--- src/rtl/gpr_seq_ctrl.sv ---
// Command sequencer driving a 4-bit universal shift register (mode, parallel data, serial inputs).
// Optional feature macro: GPR_SEQ_ROTATE_EN enables ROR/ROL using the Q_fb feedback port.
module gpr_seq_ctrl (
    input  logic       CLK,
    input  logic       CLR,
    input  logic       cmd_valid,
    output logic       cmd_ready,
    input  logic [2:0] cmd_op,
    input  logic [1:0] cmd_cnt,
    input  logic [3:0] cmd_data,
    input  logic       cmd_fill,
    input  logic [3:0] Q_fb,
    output logic [1:0] S,
    output logic [3:0] X,
    output logic       r_in,
    output logic       l_in,
    output logic       done,
    output logic       busy
);

    localparam logic [2:0] OP_NOP   = 3'b000;
    localparam logic [2:0] OP_LOAD  = 3'b001;
    localparam logic [2:0] OP_SHR   = 3'b010;
    localparam logic [2:0] OP_SHL   = 3'b011;
    localparam logic [2:0] OP_ROR   = 3'b100;
    localparam logic [2:0] OP_ROL   = 3'b101;
    localparam logic [2:0] OP_CLEAR = 3'b110;

    typedef enum logic [1:0] {
        ST_IDLE = 2'b00,
        ST_EXEC = 2'b01,
        ST_DONE = 2'b10
    } state_t;

    state_t     state_r;
    state_t     state_nxt_s;
    logic [2:0] op_r;
    logic [3:0] data_r;
    logic       fill_r;
    logic [1:0] cnt_r;
    logic [2:0] op_dec_s;
    logic       multi_s;
    logic       accept_s;

`ifndef GPR_SEQ_ROTATE_EN
    logic       unused_q_fb_s;
    assign unused_q_fb_s = ^Q_fb;
`endif

    assign cmd_ready = (state_r != ST_EXEC);
    assign accept_s  = cmd_valid & cmd_ready;

    // Decode incoming opcode; rotates collapse to a single hold step when not built in
    always_comb begin
        op_dec_s = cmd_op;
`ifndef GPR_SEQ_ROTATE_EN
        if ((cmd_op == OP_ROR) || (cmd_op == OP_ROL)) begin
            op_dec_s = OP_NOP;
        end else begin
            op_dec_s = cmd_op;
        end
`endif
        case (op_dec_s)
            OP_SHR, OP_SHL, OP_ROR, OP_ROL: multi_s = 1'b1;
            default:                        multi_s = 1'b0;
        endcase
    end

    // Next-state logic; cnt_r holds remaining steps minus one
    always_comb begin
        state_nxt_s = state_r;
        case (state_r)
            ST_IDLE: begin
                if (accept_s) state_nxt_s = ST_EXEC;
                else          state_nxt_s = ST_IDLE;
            end
            ST_EXEC: begin
                if (cnt_r == 2'd0) state_nxt_s = ST_DONE;
                else               state_nxt_s = ST_EXEC;
            end
            ST_DONE: begin
                if (accept_s) state_nxt_s = ST_EXEC;
                else          state_nxt_s = ST_IDLE;
            end
            default: state_nxt_s = ST_IDLE;
        endcase
    end

    // State and command registers; CLR aborts any command in flight
    always_ff @(posedge CLK) begin
        if (CLR) begin
            state_r <= ST_IDLE;
            op_r    <= OP_NOP;
            data_r  <= 4'b0000;
            fill_r  <= 1'b0;
            cnt_r   <= 2'd0;
        end else begin
            state_r <= state_nxt_s;
            if (accept_s) begin
                op_r   <= op_dec_s;
                data_r <= cmd_data;
                fill_r <= cmd_fill;
                cnt_r  <= multi_s ? cmd_cnt : 2'd0;
            end else if ((state_r == ST_EXEC) && (cnt_r != 2'd0)) begin
                cnt_r  <= cnt_r - 2'd1;
            end else begin
                cnt_r  <= cnt_r;
            end
        end
    end

    // GPR control outputs from state and latched op; rotate serial bits come straight from Q_fb
    always_comb begin
        S    = 2'b00;
        X    = 4'b0000;
        r_in = 1'b0;
        l_in = 1'b0;
        done = (state_r == ST_DONE);
        busy = (state_r == ST_EXEC);
        if (state_r == ST_EXEC) begin
            case (op_r)
                OP_LOAD:  begin S = 2'b11; X = data_r; end
                OP_CLEAR: begin S = 2'b11; X = 4'b0000; end
                OP_SHR:   begin S = 2'b01; r_in = fill_r; end
                OP_SHL:   begin S = 2'b10; l_in = fill_r; end
`ifdef GPR_SEQ_ROTATE_EN
                OP_ROR:   begin S = 2'b01; r_in = Q_fb[0]; end
                OP_ROL:   begin S = 2'b10; l_in = Q_fb[3]; end
`endif
                default:  S = 2'b00;
            endcase
        end else begin
            S = 2'b00;
        end
    end

endmodule
--- config.mk ---
export PLATFORM = ihp-sg13g2
export DESIGN_NAME = gpr_seq_ctrl
export DESIGN_NICKNAME = d
export VERILOG_FILES = /design/src/rtl/gpr_seq_ctrl.sv
export SDC_FILE = /design/constraint.sdc
export NUM_CORES = 1
export LEC_CHECK = 0
export BUFFER_PORTS_ARGS = -buffer_cell sg13g2_buf_2
export CORE_MARGIN = 25
export CORE_UTILIZATION = 30
export DETAILED_ROUTE_END_ITERATION = 12
export SETUP_SLACK_MARGIN = 0.15
export SYNTH_ARGS = -nofsm -noshare
export SYNTH_HDL_FRONTEND = slang
export SYNTH_SLANG_ARGS = --single-unit
--- constraint.sdc ---
create_clock -name CLK -period 0.9 [get_ports CLK]
set_input_delay 0.135 -clock CLK [delete_from_list [all_inputs] [get_ports CLK]]
set_output_delay 0.135 -clock CLK [all_outputs]
set_load 0.01 [all_outputs]
==> impl_metrics.toml, run 1 <==
[routing]
avgViaCountPerCell = 5.328
remaining_drc_errors = 0
drt-metal2-wl_microns = 1599
wl_metal4_microns = 52
num_vias = 650
post_drt_wl_per_cell_microns = 22.50
drtIter0Drc = 84
ant_nets = 0
dr.pass1.iters = 4
wl_metal3_microns = 1094
wirelength_microns = 2745

[sta]
slew_headroom_pct = 93.99
slew_violations = 0
drv_fanout = 0
timing.hold.ws_ns = 0.1294
setup_viol = 10
setup_slack_ns = -0.1379
hold_violations = 0
finalCritPeriodShare_pct = 115.3
fin_crit_ns = 1.038
fin_tns_setup_ns = -1.057
tightest_slew_ns = 0.1508
clock.fmax_mhz = 963.5
grt_setup_unrepaired = "true"
skew_ns = 0.002439

[cts]
clock_latency_ns = 0.17
clkTransAtPathRegs_ns = 0.07
cts_buffers = 3
htreeDepth = 1
cts_tree = "built"
numClockSinks = 12
cts_root_buf = "buf_2"
clock_path_buffers = 2

[logic_synthesis]
ys_types = 22
synth.avg_cell_area_sq_um = 16.95
yosysMostFrequentCell = "dfrbpq_1"
seq_area_frac_synth_pct = 45.63
synth-seq-cells = 12
ys_warn_count = 1
syn_inst = 76
ys.flop_type = "dfrbpq_1"
yosysTopAreaCellShare_pct = 45.63
ys_top_cells_by_count = "dfrbpq_1, o21ai_1, a21oi_1, nand3_1, nand2b_1"
yosysTopAreaCell = "dfrbpq_1"
synth_area_sq_mm = 0.001288
yosys-top-cells-area = "dfrbpq_1, o21ai_1, a21oi_1"

[global_route]
grt_pass1_vias = 688
antenna_found_initial = 0
grt_pass1_wl_microns = 4348
track_usage_pct = 2.966
overflow = 0
grt_max_degree = 9

[setup_path]
r2r-end = "cnt_r[0]"
slowest_delay_ns = 0.19
rrSetupSlack_ns = -0.04
path_cells = "nand2b_2, buf_1, buf_8, nor2_1, buf_2"
worst_setup_path_end_kind = "output pin"
r2r_cells = 6
reg2reg_from = "state_r[1]"
worstPathArrival_ns = 0.90
crit_fanout = 7
critPathLaunch = "state_r[1]"
cp-endpoint = "S[0]"
worstSetupPathType = "reg -> out"
cp-start-kind = "flop"
crit_required_ns = 0.76
cp_slowest_cell = "dfrbpq_1"

[layout]
drive_gt1_share_pct = 32.79
final_cells = 122
finalNetCount = 141
fill_cells = 253
num_antenna_cells = 0
area_growth_pct = 31.69

[placement]
post-place-cells = 116
place_hpwl_microns = 2248
io_buffer_count = 23
place_congestion = 0.4775
post-place-ws_ns = 0.02071

[flow_run]
maxCapViolations = 0

[floorplanning]
die_h_microns = 115.5
core_area_sq_mm = 0.003919
initial_core_util_pct = 32.87
die_area_sq_mm = 0.01335
taps = 0
io_pins = 28
num_rows = 16
die_x_microns = 115.5

[pwr]
power_density_mw_per_mm2 = 635.0
ir_drop_uv = 2224
p_leak_uw = 0.1477

[min_path]
min_path_type = "in -> reg"

[status]
status = "finished with violations"
violations = "negative setup slack"
cell usage in the layout (no fill, tap or decap):
cell type,instances
nand3_1,7
tiehi,12
nand4_1,4
and2_1,4
buf_1,9
o21ai_1,11
buf_2,26
nor4_2,1
inv_2,1
mux2_2,1
nand2b_2,1
nand2b_1,5
inv_8,1
nor3_2,2
a21oi_2,2
buf_8,5
nor2b_1,4
dfrbpq_1,12
a21oi_1,9
nor2_1,3
mux2_1,1
nand3b_1,1
final cells by class:
| type | count | area (sq um) | share of cell area [%] |
|---|---|---|---|
| sequential | 12 | 587.9 | 34.65 |
| multi-input combinational | 56 | 577.0 | 34.01 |
| timing repair buffer | 37 | 391.9 | 23.10 |
| tie | 12 | 87.09 | 5.134 |
| clock buffer | 3 | 27.22 | 1.604 |
| inverter | 2 | 25.40 | 1.497 |
layer usage:
| metal | GRT usage, % | vias to the layer above | share of wire [%] |
|---|---|---|---|
| Metal5 | 0 | - | 0 |
| Metal4 | 0 | 0 | 1.9 |
| Metal3 | 3.954 | 14 | 40 |
| Metal2 | 8.435 | 277 | 58 |
| Metal1 | - | 359 | - |
how the worst min path moves through the flow:
stage	from	to	slack, ns	cells past startpoint
floorplan	CLR	state_r[1]	0.20	1
global placement	cnt_r[1]	state_r[1]	0.29	1
detailed placement	data_r[3]	data_r[3]	0.30	2
CTS	cmd_fill	fill_r	0.12	3
global route	cmd_data[3]	data_r[3]	0.11	3
finish	CLR	cnt_r[0]	0.13	2
critical path, delay by kind of cell (launching register included):
kind | cells | cell delay [ns]
DFF | 1 | 0.19
buffers and inverters | 3 | 0.31
and+or+nand+nor | 2 | 0.23
through the flow:
stage,area (sq um),utilization [%],power (uW)
after global placement,1566,39.95,887.8
after CTS,1677,42.78,1083
after detailed placement,1566,39.95,891.4
after floorplan,1368,-,856.5
after global routing,1696,43.29,1123
final,1696,43.29,1077
logic make-up (layout without fill, tap and decap cells):
group | after synthesis | after routing | synth area share (%)
simple gates | 32 | 32 | 24.65
compound gates | 22 | 22 | 15.92
flops | 12 | 12 | 45.63
buf+inv | 7 | 42 | 10.28
mux | 2 | 2 | 2.958
other cells | 1 | 12 | 0.5634
timing repair:
item | in CTS | in global routing
pin swaps | 6 | 6
gates cloned | 0 | 0
setup endpoints to repair | 21 | 22
gates resized for setup | 10 | 2
hold buffers | 0 | 0
setup buffers | 2 | 1
state kept, by name (all words and copies together), names as in the netlist:
register,count
op_r,3
data_r,4
cnt_r,2
state_r,2
fill_r,1
power breakdown:
part	switching [uW]	total, uW	internal [uW]
Combinational	70.1	146	75.7
Clock	108	175	66.8
Sequential	10.9	757	746
(Power assumes the default switching activity.)
==> run 2: changes to the inputs <==
--- a/config.mk
+++ b/config.mk
@@ -6,7 +6,6 @@
 export NUM_CORES = 1
 export LEC_CHECK = 0
 export BUFFER_PORTS_ARGS = -buffer_cell sg13g2_buf_2
-export CORE_MARGIN = 25
 export CORE_UTILIZATION = 30
 export DETAILED_ROUTE_END_ITERATION = 12
 export SETUP_SLACK_MARGIN = 0.15
==> run 2 against run 1 <==
  * The flow still finishes with violations (negative setup slack)
  * Final cell count grew 4.1%
  * Count of clock-buffer cells in the layout unchanged
  * Core utilization up 1.7 points
==> impl_metrics.toml, run 2 (synthesized netlist as in run 1, its figures left out) <==
[status]
status = "finished with violations"
violations = "negative setup slack"

[sta]
skew_ns = 0.003224
tightest_slew_ns = 0.1676
fin_crit_ns = 1.057
fin_tns_setup_ns = -1.354
grt_setup_unrepaired = "true"
setup_slack_ns = -0.1574
drv_fanout = 0
slew_violations = 0
hold_violations = 0
finalCritPeriodShare_pct = 117.5
setup_viol = 16
slew_headroom_pct = 93.32
clock.fmax_mhz = 945.7

[cts]
ctsHoldBuffers = 0
htreeDepth = 1
cts_buffers = 3
cts_tree = "built"
numClockSinks = 12
cts_root_buf = "buf_2"
clock_path_buffers = 2
clkTransAtPathRegs_ns = 0.07
clock_latency_ns = 0.17

[layout]
drive_gt1_share_pct = 33.86
largest_reg_flops = 4
layout_commonest_cell = "buf_2"
num_antenna_cells = 0
layout_common_cells = "buf_2, dfrbpq_1, tiehi, buf_1, o21ai_1"
finalNetCount = 146
area_growth_pct = 36.76
top_register = "data_r"
top_regs = "data_r: 4 flops, op_r: 3 flops"

[pwr]
power_uw = 1092
power_density_mw_per_mm2 = 619.9
p_leak_uw = 0.1444
ir_drop_uv = 4288

[routing]
remaining_drc_errors = 0
avgViaCountPerCell = 4.992
drtIter0Drc = 21
ant_nets = 0
wirelength_microns = 2642
num_vias = 634
post_drt_wl_per_cell_microns = 20.80
dr.pass1.iters = 4

[placement]
io_buffer_count = 23
place_hpwl_microns = 2073
place_congestion = 0.4598

[floorplanning]
die_area_sq_mm = 0.01011
core_area_sq_mm = 0.003919
die_h_microns = 100.5
taps = 0
die_x_microns = 100.5
initial_core_util_pct = 32.87
num_rows = 16
io_pins = 28

[setup_path]
worstPathArrival_ns = 0.92
cp-start-kind = "flop"
worstSetupPathType = "reg -> out"
rrSetupSlack_ns = -0.08
worst_setup_path_end_kind = "output pin"
crit_fanout = 4
crit_required_ns = 0.76

[min_path]
min_path_type = "in -> reg"

[global_route]
grt_pass1_wl_microns = 4384
overflow = 0
grt_pass1_vias = 722
antenna_found_initial = 0
track_usage_pct = 4.069
grt_max_degree = 9

[flow_run]
maxCapViolations = 0
[run 2: cell count changes in the layout (fill, tap and decap cells not counted)]
cell    delta
buf_1      +3
buf_16     +1
buf_2      +2
buf_8      -1
nor2_1     -1
nor2_2     +1
[run 2: power breakdown]
| group | internal, uW | switching [uW] |
|---|---|---|
| logic | 85.8 | 73.1 |
| clock network | 67.0 | 111 |
| registers | 745 | 10.3 |
[run 2: path summary, 6_finish.rpt]
path	cells after the start	to	start
min	3	data_r[3]	cmd_data[3]
max	6	S[1]	state_r[1]
max reg2reg	8	fill_r	state_r[1]
min reg2reg	2	data_r[1]	data_r[1]
[run 2: worst max-delay path, stage by stage (launching register included)]
cell	delay [ns]
dfrbpq_1	0.19
nand2b_2	0.17
buf_1	0.10
buf_1	0.06
buf_2	0.08
a21oi_2	0.06
buf_2	0.09
[run 2: layout make-up]
cell class              count  area [sq um]
repair buffers             42         453.6
multi-input cells          56         580.6
inverters                   2         25.40
flip-flops and latches     12         587.9
tie cells                  12         87.09
clock buffers               3         27.22
fillers                   248          2157
[run 2: what timing repair did]
action                     CTS  global route
setup buffers                4             4
gates cloned                 0             0
gates resized for setup      8             8
pin swaps                    9             4
setup endpoints to repair   22            23
[run 2: per-stage QoR]
step / cells / hold WS, ns / cell area [sq um] / utilization, % / setup WS, ns
2_1_floorplan: 87 / 0.1951 / 1368 / - / 0.1638
3_3_place_gp: 116 / 0.2922 / 1553 / 39.63 / 0.02058
3_5_place_dp: 116 / 0.2944 / 1553 / 39.63 / 0.006896
4_1_cts: 123 / 0.1323 / 1653 / 42.18 / -0.1812
5_1_grt: 127 / 0.1268 / 1762 / 44.95 / -0.2579
6_report: 127 / 0.1355 / 1762 / 44.95 / -0.1574
[run 2: routing by layer]
metal | GRT usage (%) | vias to the layer above | routed length [microns]
Metal4 | 0 | 0 | 0
Metal3 | 5.889 | 0 | 1116
Metal5 | 0 | - | 0
Metal1 | - | 368 | -
Metal2 | 11.03 | 266 | 1525
